$ cat src/rtl/apb_reg_slave.sv
// APB completer terminating transfers into a bank of 32-bit registers.
// Supports programmable wait states, out-of-range counting and protocol-violation flagging.
module apb_reg_slave #(
  parameter int unsigned NUM_REGS    = 8,
  parameter logic [31:0] BASE_ADDR   = 32'h2000_0000,
  parameter int unsigned WAIT_CYCLES = 0,
  parameter logic [31:0] RESET_VAL   = 32'h0
) (
  input  logic                     clk,
  input  logic                     rst,
  input  logic                     psel,
  input  logic                     penable,
  input  logic                     pwrite,
  input  logic [31:0]              paddr,
  input  logic [31:0]              pwdata,
  output logic [31:0]              prdata,
  output logic                     pready,
  output logic [NUM_REGS*32-1:0]   regs_flat,
  output logic [15:0]              err_cnt,
  output logic                     proto_err
);

  localparam int unsigned CW = 4;
  localparam int unsigned IW = 30;

  typedef enum logic {IDLE, ACCESS} state_t;

  state_t          r_state;
  logic [CW-1:0]   r_cnt;
  logic [31:0]     r_addr;
  logic [31:0]     r_wdata;
  logic            r_wr;
  logic [31:0]     r_regs [NUM_REGS];
  logic [15:0]     r_err_cnt;
  logic            r_proto_err;

  logic [IW-1:0]   w_idx;
  logic            w_in_range;
  logic            w_done;
  logic [31:0]     w_rdata;

  // Word index relative to the bank base; the byte offset bits drop out of the shift.
  assign w_idx      = IW'((r_addr - BASE_ADDR) >> 2);
  assign w_in_range = (r_addr >= BASE_ADDR) && (w_idx < IW'(NUM_REGS));
  assign pready     = (r_state == ACCESS) && (r_cnt == CW'(WAIT_CYCLES));
  assign w_done     = psel && penable && pready;

  always_comb begin
    w_rdata = '0;
    for (int i = 0; i < NUM_REGS; i++) begin
      if (w_idx == IW'(i)) w_rdata = r_regs[i];
    end
  end

  assign prdata    = (pready && w_in_range) ? w_rdata : 32'h0;
  assign err_cnt   = r_err_cnt;
  assign proto_err = r_proto_err;

  always_comb begin
    regs_flat = '0;
    for (int i = 0; i < NUM_REGS; i++) begin
      regs_flat[32*i +: 32] = r_regs[i];
    end
  end

  // Transfer FSM, register bank commit and error bookkeeping.
  always_ff @(posedge clk or posedge rst) begin
    if (rst) begin
      r_state     <= IDLE;
      r_cnt       <= '0;
      r_addr      <= '0;
      r_wdata     <= '0;
      r_wr        <= 1'b0;
      r_err_cnt   <= '0;
      r_proto_err <= 1'b0;
      for (int i = 0; i < NUM_REGS; i++) r_regs[i] <= RESET_VAL;
    end else begin
      r_proto_err <= 1'b0;
      case (r_state)
        IDLE: begin
          if (psel && !penable) begin
            r_state <= ACCESS;
            r_addr  <= paddr;
            r_wr    <= pwrite;
            r_wdata <= pwdata;
            r_cnt   <= '0;
          end else if (psel && penable) begin
            r_proto_err <= 1'b1;
          end
        end
        ACCESS: begin
          if (!psel) begin
            r_state     <= IDLE;
            r_proto_err <= 1'b1;
          end else if (w_done) begin
            r_state <= IDLE;
            if (w_in_range) begin
              if (r_wr) begin
                for (int i = 0; i < NUM_REGS; i++) begin
                  if (w_idx == IW'(i)) r_regs[i] <= r_wdata;
                end
              end
            end else if (r_err_cnt != 16'hFFFF) begin
              r_err_cnt <= r_err_cnt + 16'd1;
            end
          end else if (penable && (r_cnt < CW'(WAIT_CYCLES))) begin
            r_cnt <= r_cnt + CW'(1);
          end
        end
        default: r_state <= IDLE;
      endcase
    end
  end

endmodule
$ cat config.mk
export PLATFORM = ihp-sg13g2
export DESIGN_NAME = apb_reg_slave
export DESIGN_NICKNAME = d
export VERILOG_FILES = /design/src/rtl/apb_reg_slave.sv
export SDC_FILE = /design/constraint.sdc
export NUM_CORES = 1
export LEC_CHECK = 0
export BUFFER_PORTS_ARGS = -buffer_cell sg13g2_buf_4
export CORE_MARGIN = 22
export CORE_UTILIZATION = 55
export DETAILED_ROUTE_END_ITERATION = 6
export PLACE_DENSITY = 0.81
export SLEW_MARGIN = 0
export SYNTH_ARGS = -nofsm -noshare
export SYNTH_HDL_FRONTEND = slang
export SYNTH_SLANG_ARGS = --single-unit
export TNS_END_PERCENT = 30
$ cat constraint.sdc
create_clock -name clk -period 9.7 [get_ports clk]
set_input_delay 1.94 -clock clk [delete_from_list [all_inputs] [get_ports clk]]
set_output_delay 1.94 -clock clk [all_outputs]
set_load 0.05 [all_outputs]
==> flow_summary_export.csv, run 1 <==
group,metric,value,unit
run_status,outcome,"complete, no violations",
layout,multi_input_area,10200,um2
timing,rsz0062_at_grt,"false",
timing,max_freq,0.215,GHz
run,max_cap_violations,0,
clocking,cts_setup_buffers,0,
setup_path,worst-setup-path-type,"in -> reg",
synthesis,seq_area_frac_synth,58.7,%
clocking,cts_sinks,337,
floorplan,core,50300,um2
hold_path,min_to,"r_wr$_DFFE_PP0P_",
synthesis,netlist_top_cells_area,"dfrbpq_1, mux2_1, buf_8, a22oi_1, buf_1",
pwr,p_total,0.00344,W
setup_path,cp_max_fo,8,
setup_path,critPathMaxStageDelay,680,ps
setup_path,cpMaxStageDelayCell,"nor2b_1",
grt,overflow,0,
grt,grt_max_degree,9,
placed_design,place_ws,4720,ps
timing,worst_slew_pin_slew,686,ps
synthesis,avgSynthCellArea,24.5,um2
setup_path,cp.arrival,4840,ps
placed_design,gp_congestion,0.601,
layout,num_antenna_cells,0,
grt,grt_usage,12.6,%
synthesis,ys.flop_type,"dfrbpq_1",
setup_path,endpoint_kind,"register",
placed_design,place.port_buffers,372,
route,drc,0,
layout,seqCellArea,16500,um2
clocking,cts_root_buf,"buf_8",
clocking,cts-resized-gates,0,
setup_path,r2r_slack,6480,ps
route,avgViaCountPerCell,6.77,
grt,antenna_found_initial,0,
synthesis,synth.net_count,1219,
route,drtIter0Drc,512,
timing,setup_tns,0,ps
floorplan,die_x,270,um
timing,finClkSkew,8.75,ps
setup_path,path_buf_inv,4,
clocking,clkTransAtPathRegs,30,ps
setup_path,reg2reg_from,"r_addr[10]$_DFFE_PP0P_",
layout,num-fill-cells,1994,
grt,grt_pass1_vias,11600,
setup_path,crit_required,9900,ps
setup_path,rr_worst_depth,8,
synthesis,yosysTopAreaCellShare,58.7,%
route,routed_wl,72000,um
layout,final_util,71.3,%
timing,setup_slack,5050,ps
placed_design,hpwl,56000,um
placed_design,place.detailed.instances,1585,
hold_path,whs_path_depth,2,
layout,fin_nets,1708,
floorplan,core.rowCount,59,
synthesis,netlist-cell-type-count,34,
synthesis,syn-cell-area,28100,um2
clocking,cts_made_buffers,52,
synthesis,synthTopCellsByCount,"mux2_1, dfrbpq_1, buf_1",
synthesis,synth_largest_area_cell,"dfrbpq_1",
clocking,clk_latency,320,ps
floorplan,tapCellCount,0,
synthesis,syn_inst,1150,
timing,post-route-period-util,47.9,%
clocking,htree_levels,3,
floorplan,io_pins,375,
route,ant_nets,0,
hold_path,hold_path.startpoint,"r_wr$_DFFE_PP0P_",
hold_path,min_path_type,"reg -> reg",
layout,syn_to_final_growth,27.5,%
setup_path,cp_common_cell,"buf_1",
route,drtPass1Iterations,4,
synthesis,ys_ff_latch,337,
floorplan,die_area,73000,um2
pwr,power_density,95.9,nW/um2
route,drt-wirelength-per-cell,43.8,um
setup_path,start_kind,"input port",
timing,slew_headroom,72.7,%
setup_path,cpLargestDelayFamily,"simple AND/OR/NAND/NOR gates",
pwr,vdd_drop_max,0.00255,V
layout,layout.cells.non_filler,1644,
clocking,clk_path_buf_depth,3,
clocking,cts_hold_buf,0,
clocking,cts_tree,"built",
setup_path,path_cells,"buf_4 -> nand3_1 -> nor3_1 -> nand4_1 -> nor2b_1 -> buf_1 -> buf_1 -> buf_1 -> mux2_1",
floorplan,die_y,270,um
setup_path,r2r_end,"regs_flat[127]$_DFFE_PP0P_",
grt,grt_pass1_wl,102000,um
timing,fanout_violations,0,
timing,slew_violations,0,
pwr,p_leak,1240,nW
floorplan,initial_utilization,55.9,%
timing,hold_viol,0,
layout,drive_above_1_share,26.8,%
timing,setup_violations,0,
route,via_count,11100,
synthesis,synth_warnings,1,
synthesis,synth_most_common_cell,"mux2_1",
timing,period_needed,4650,ps
[metrics by stage]
| stage | cell area, um2 | hold slack (ps) |
|---|---|---|
| 6_report | 35900 | 307 |
| 3_5_place_dp | 33400 | 301 |
| 3_3_place_gp | 33400 | 288 |
| 4_1_cts | 35900 | 305 |
| 5_1_grt | 35900 | 319 |
| 2_1_floorplan | 28100 | 279 |
[cell families after synthesis]
| family | count (synthesis) | share of synthesized area (%) |
|---|---|---|
| xor+xnor | 12 | 0.619 |
| buf+inv | 119 | 5.05 |
| mux | 369 | 24.5 |
| flops | 337 | 58.7 |
| simple gates | 173 | 5.76 |
| compound gates | 140 | 5.34 |
[tightest hold or removal path: cells and delay by family, from the launching register on]
family	cells	cell delay (ps)
flip-flops	1	160
buffers and inverters	1	50
AO/OA/AOI/OAI	1	60
[layout make-up]
cell class | instances | area share (%)
Sequential cell | 337 | 46.0
Multi-Input combinational cell | 694 | 28.4
Timing Repair Buffer | 549 | 18.6
Clock buffer | 58 | 6.79
Inverter | 5 | 0.0759
Clock inverter | 1 | 0.0152
[metal layers]
metal,vias up,global-route usage (%),wire length [um]
Metal4,8,0.166,2000
Metal2,5418,29.7,35500
Metal1,5409,-,-
Metal5,-,0,75
Metal3,301,21.5,34400
[report_power, final]
part	internal, W	total, W	switching [W]
registers	0.00194	0.00198	0.0000313
logic	0.000104	0.000256	0.000152
clock network	0.000798	0.00121	0.000410
[cell usage in the layout (no fill, tap or decap), types with 12 or more instances in the layout]
cell      instances
buf_4           372
mux2_1          359
dfrbpq_1        337
buf_1           177
a22oi_1          54
buf_16           49
a21oi_1          44
nor2_1           34
nor2b_1          30
nand2_1          24
a221oi_1         19
nand3_1          14
o21ai_1          14
and2_1           12
nand2b_1         12
[flip-flops by register name (all words and copies together) (netlist names)]
name and count:
r_wr 1, proto_err 1, regs_flat 256, r_wdata 32
r_addr 30, err_cnt 16, r_state 1
[worst max path at each step]
stage / start / end / slack, ps / cells past startpoint
floorplan: rst / err_cnt[0]$_DFFE_PP0P_ / 1880 / 1
global placement: penable / regs_flat[125]$_DFFE_PP0P_ / 4760 / 9
detailed placement: penable / regs_flat[125]$_DFFE_PP0P_ / 4720 / 9
CTS: penable / regs_flat[125]$_DFFE_PP0P_ / 5070 / 9
global route: penable / regs_flat[125]$_DFFE_PP0P_ / 4780 / 9
finish: penable / regs_flat[127]$_DFFE_PP0P_ / 5050 / 9
Note: power is estimated with default switching activity, not from simulation.
==> run 2: changes to the inputs <==
ABC_AREA = 1   (was default)
CORE_UTILIZATION = 54   (was 55)
PLACE_DENSITY = 0.8   (was 0.81)
clock period = 4.65 ns   (was 9.7 ns; I/O delays follow)
==> flow_summary_export.csv, run 2 <==
group,metric,value,unit
setup_path,cp.arrival,2660,ps
timing,worst_slew_pin_slew,461,ps
setup_path,cp_num_cells,12,
setup_path,r2r_slack,1870,ps
timing,slew_headroom,81.6,%
run_status,outcome,"complete, no violations",
layout,syn_to_final_growth,31.5,%
synthesis,ys.flop_type,"dfrbpq_1",
grt,use_metal2,31.3,%
setup_path,endpoint_kind,"primary output",
route,drt-wirelength-per-cell,32.7,um
grt,use_metal3,21.0,%
synthesis,synth.net_count,1745,
clocking,clk_path_buf_depth,3,
floorplan,tapCellCount,0,
route,avgViaCountPerCell,6.12,
clocking,cts_root_buf,"buf_8",
placed_design,hpwl,57700,um
layout,drive_above_1_share,20.1,%
setup_path,rr_worst_depth,11,
synthesis,synth_largest_area_cell,"dfrbpq_1",
synthesis,synth_warnings,1,
grt,grtUsagemetal4,0.460,%
floorplan,die_area,72500,um2
timing,max_freq,0.279,GHz
floorplan,initial_utilization,54.7,%
grt,grt_busiest_layer,"Metal2",
clocking,cts_hold_buf,0,
route,ant_nets,0,
timing,slew_violations,0,
synthesis,yosysTopAreaCellShare,60.3,%
clocking,cts-resized-gates,0,
setup_path,crit_start,"r_addr[10]$_DFFE_PP0P_",
timing,setup_violations,0,
setup_path,start_kind,"register",
route,drc,0,
synthesis,avgSynthCellArea,16.3,um2
timing,setup_tns,0,ps
setup_path,path_buf_inv,3,
timing,post-route-period-util,77.2,%
setup_path,cpMaxStageDelayCell,"nand4_1",
pwr,power_density,191,nW/um2
route,via_count,13600,
floorplan,die_y,269,um
layout,fin_nets,2294,
setup_path,cp_max_fo,8,
synthesis,synthTopCellsByCount,"nand2_1, dfrbpq_1, o21ai_1",
synthesis,netlist-cell-type-count,25,
floorplan,io_pins,375,
layout,largest_register_ff_count,256,
clocking,cts_made_buffers,52,
layout,num_antenna_cells,0,
setup_path,critPathMaxStageDelay,300,ps
layout,mostFrequentLayoutCells,"nand2_1, buf_4, dfrbpq_1",
placed_design,gp_congestion,0.617,
synthesis,ys_ff_latch,337,
synthesis,syn_inst,1676,
layout,fin_area,36000,um2
timing,finClkSkew,7.16,ps
synthesis,netlist_top_cells_area,"dfrbpq_1, nand2_1, o21ai_1, nor2_1, a21oi_1",
synthesis,synth_most_common_cell,"nand2_1",
grt,overflow,0,
route,drtPass1Iterations,4,
timing,fanout_violations,0,
layout,final_common_cell,"nand2_1",
hold_path,min_path_type,"reg -> reg",
setup_path,crit_required,3720,ps
grt,grt_usage,12.9,%
clocking,clk_latency,320,ps
timing,rsz0062_at_grt,"false",
floorplan,core,50100,um2
route,routed_wl,72800,um
run,max_cap_violations,0,
setup_path,worstSetupEndpoint,"prdata[23]",
synthesis,syn-cell-area,27400,um2
synthesis,seq_area_frac_synth,60.3,%
grt,antenna_found_initial,0,
clocking,cts_setup_buffers,0,
route,drtIter0Drc,820,
placed_design,placed_area,33600,um2
clocking,clkTransAtPathRegs,20,ps
grt,grt_pass1_vias,13500,
clocking,cts_sinks,337,
timing,hold_viol,0,
timing,period_needed,3590,ps
placed_design,place.port_buffers,372,
pwr,p_leak,1190,nW
timing,holdWs,285,ps
grt,grt_max_degree,9,
setup_path,r2r_end,"regs_flat[177]$_DFFE_PP0P_",
setup_path,reg2reg_from,"r_addr[10]$_DFFE_PP0P_",
setup_path,cpLargestDelayFamily,"simple AND/OR/NAND/NOR gates",
setup_path,worst-setup-path-type,"reg -> out",
floorplan,die_x,269,um
floorplan,core.rowCount,59,
clocking,htree_levels,3,
clocking,cts_tree,"built",
grt,grt_pass1_wl,107000,um
pwr,vdd_drop_max,0.00360,V
setup_path,path_cells,"nor4_1 -> nand4_1 -> nor2_2 -> nand2_2 -> nor2_2 -> buf_1 -> buf_1 -> nand2_1 -> nand2_1 -> nor2_1 -> a21oi_1 -> buf_4",
[run 2: changes by cell type after synthesis, moves of 27 or more]
cell	delta
o21ai_1	+254
nand2_1	+644
nor2_1	+77
inv_1	+45
mux2_1	-332
nor2b_1	-27
a22oi_1	-53
[run 2: cell type report]
type | count | area [um2]
multi-input cells | 1193 | 9800
clock buffers | 58 | 2430
clock inverters | 1 | 5.44
repair buffers | 591 | 6990
flip-flops and latches | 337 | 16500
fillers | 2189 | 14100
inverters | 50 | 274
[run 2: cell families after synthesis]
logic type | count (synthesis) | synth area share [%]
and+or+nand+nor | 817 | 22.2
AOI/OAI and AO/OA | 337 | 11.2
DFF | 337 | 60.3
buffers and inverters | 146 | 3.92
muxes | 27 | 1.79
xor gates and xnor gates | 12 | 0.636
[run 2: how the worst min path moves through the flow]
| stage | start | endpoint | slack [ps] | cells past startpoint |
|---|---|---|---|---|
| after floorplan | r_wr$_DFFE_PP0P_ | r_wr$_DFFE_PP0P_ | 280 | 2 |
| after global placement | r_wdata[8]$_DFFE_PP0P_ | r_wdata[8]$_DFFE_PP0P_ | 280 | 2 |
| after detailed placement | r_wdata[8]$_DFFE_PP0P_ | r_wdata[8]$_DFFE_PP0P_ | 280 | 2 |
| after CTS | r_wdata[8]$_DFFE_PP0P_ | r_wdata[8]$_DFFE_PP0P_ | 290 | 2 |
| after global routing | r_wdata[10]$_DFFE_PP0P_ | r_wdata[10]$_DFFE_PP0P_ | 290 | 2 |
| final | r_wdata[10]$_DFFE_PP0P_ | r_wdata[10]$_DFFE_PP0P_ | 280 | 2 |
[run 2: per-layer routing]
layer | wire length (um) | vias to the layer above
Metal1 | - | 6796
Metal2 | 35500 | 6351
Metal3 | 33700 | 488
Metal4 | 3590 | 4
Metal5 | 31 | -
[run 2: tightest hold or removal path, cell delays in order (launching register included)]
cell      delay [ps]
dfrbpq_1         160
inv_1             40
a21oi_1           50
[run 2: through the flow]
stage	util (%)	total power [W]	instances	setup WS, ps
final	71.9	0.00688	2230	1060
after global routing	71.9	0.00701	2230	751
after CTS	71.9	0.00688	2230	1000
after detailed placement	67.0	0.00440	2171	1460
after global placement	67.0	0.00439	2171	1500
after floorplan	-	0.00429	1676	648
[run 2: report_power, final]
part | total [W] | switching, W | internal, W
Clock | 0.00251 | 0.000842 | 0.00166
Sequential | 0.00407 | 0.0000354 | 0.00403
Combinational | 0.000308 | 0.000197 | 0.000110
==> run 3: changes to the inputs <==
clock period = 3.5 ns   (was 4.65 ns; I/O delays follow)
==> flow_summary_export.csv, run 3 (synthesized netlist as in run 2, its figures left out) <==
group,metric,value,unit
timing,post-route-period-util,93.0,%
hold_path,hold_path.startpoint,"r_wdata[24]$_DFFE_PP0P_",
timing,finClkSkew,12.7,ps
layout,mostFrequentLayoutCells,"nand2_1, buf_4, dfrbpq_1",
clocking,cts_hold_buf,0,
setup_path,worstSetupEndpoint,"prdata[25]",
timing,slew_violations,0,
grt,grt_pass1_wl,108000,um
grt,grt_max_degree,9,
setup_path,cpMaxStageDelayCell,"nand4_1",
floorplan,tapCellCount,0,
floorplan,core.rowCount,59,
route,drtPass1Iterations,4,
grt,grt_pass1_vias,13500,
pwr,p_total,0.00914,W
placed_design,gp_congestion,0.614,
timing,slew_headroom,82.2,%
layout,multi_input_area,9800,um2
route,wl_metal2,35700,um
timing,worst_slew_pin_slew,447,ps
setup_path,cp.arrival,2550,ps
setup_path,reg2reg_from,"r_addr[9]$_DFFE_PP0P_",
grt,overflow,0,
layout,seqCellArea,16500,um2
setup_path,path_cells,"nor4_1 -> nand4_1 -> nor2_2 -> nand2_2 -> nor2_2 -> buf_1 -> buf_1 -> nand2_1 -> nand2_1 -> nor2_1 -> a21oi_1 -> buf_4",
clocking,cts_tree,"built",
setup_path,r2r_slack,780,ps
grt,grt_usage,12.9,%
pwr,vdd_drop_max,0.0109,V
setup_path,crit_required,2800,ps
route,drc,0,
run_status,outcome,"complete, no violations",
clocking,cts_made_buffers,52,
floorplan,die_area,72500,um2
clocking,cts_root_buf,"buf_8",
clocking,clkTransAtPathRegs,30,ps
layout,fin_nets,2302,
grt,antenna_found_initial,0,
route,via_count,13800,
route,drt-wirelength-per-cell,32.6,um
layout,num-fill-cells,2188,
timing,fanout_violations,0,
timing,rsz0062_at_grt,"false",
floorplan,die_y,269,um
layout,largest_register_ff_count,256,
pwr,p_leak,1180,nW
route,drtIter0Drc,836,
setup_path,critPathMaxStageDelay,300,ps
clocking,clk_path_buf_depth,3,
floorplan,core,50100,um2
route,wl_metal3,34600,um
placed_design,hpwl,58300,um
timing,setup_violations,0,
setup_path,path_buf_inv,3,
route,wl_metal4,2710,um
setup_path,endpoint_kind,"primary output",
floorplan,io_pins,375,
placed_design,place.detailed.instances,2179,
setup_path,cp_num_cells,12,
hold_path,min_path_type,"reg -> reg",
setup_path,worst-setup-path-type,"reg -> out",
run,max_cap_violations,0,
clocking,htree_levels,3,
setup_path,rr_worst_depth,11,
pwr,power_density,253,nW/um2
clocking,cts_sinks,337,
setup_path,r2r_end,"regs_flat[235]$_DFFE_PP0P_",
layout,num_antenna_cells,0,
clocking,cts_setup_buffers,0,
floorplan,die_x,269,um
setup_path,cpLargestDelayFamily,"simple AND/OR/NAND/NOR gates",
route,highest_layer,"Metal5",
timing,hold_viol,0,
route,avgViaCountPerCell,6.16,
setup_path,crit_start,"r_addr[9]$_DFFE_PP0P_",
timing,period_needed,3250,ps
layout,layout.cells.non_filler,2238,
clocking,clk_latency,320,ps
clocking,cts-resized-gates,0,
timing,max_freq,0.307,GHz
layout,syn_to_final_growth,31.8,%
placed_design,place.port_buffers,372,
route,ant_nets,0,
setup_path,cp_max_fo,8,
layout,final_util,72.0,%
route,routed_wl,73100,um
layout,drive_above_1_share,20.3,%
timing,setup_tns,0,ps
floorplan,initial_utilization,54.7,%
setup_path,start_kind,"register",
layout,final_common_cell,"nand2_1",
run 3: report_power, final:
group | switching, W | internal, W
combinational | 0.000262 | 0.000146
clock | 0.00112 | 0.00221
sequential | 0.0000469 | 0.00535
run 3: layout make-up:
cell class,count,area share [%]
clock inverters,1,0.0151
multi-input cells,1193,27.1
flip-flops and latches,337,45.7
repair buffers,599,19.6
inverters,50,0.769
clock buffers,58,6.75
run 3: worst reg2reg max path, stage delays in order, from the launching register on:
cell,delay (ps)
dfrbpq_1,180
nor4_1,240
nand4_1,300
nor2_2,200
nand2_2,140
nor2_2,130
buf_1,290
nand2_1,380
buf_1,320
buf_1,130
buf_1,140
o21ai_1,120
run 3: routing by layer:
layer | up-vias | track usage [%]
Metal4 | 6 | 0.251
Metal3 | 402 | 21.7
Metal2 | 6585 | 30.7
Metal5 | - | 0
Metal1 | 6800 | -
run 3: worst min-delay path by stage:
stage / to / slack [ps] / cells after the start
final: r_wdata[24]$_DFFE_PP0P_ / 300 / 2
after global routing: r_wdata[31]$_DFFE_PP0P_ / 310 / 2
after CTS: r_wdata[24]$_DFFE_PP0P_ / 290 / 2
after detailed placement: r_wdata[9]$_DFFE_PP0P_ / 290 / 2
after global placement: r_wdata[2]$_DFFE_PP0P_ / 280 / 2
after floorplan: r_wr$_DFFE_PP0P_ / 280 / 2
run 3: stage by stage:
stage | area, um2 | hold slack, ps | setup WS, ps
6_report | 36100 | 299 | 246
5_1_grt | 36100 | 311 | 43.0
4_1_cts | 36100 | 293 | 233
3_3_place_gp | 33600 | 278 | 768
3_5_place_dp | 33600 | 285 | 638
2_1_floorplan | 27400 | 281 | 1130
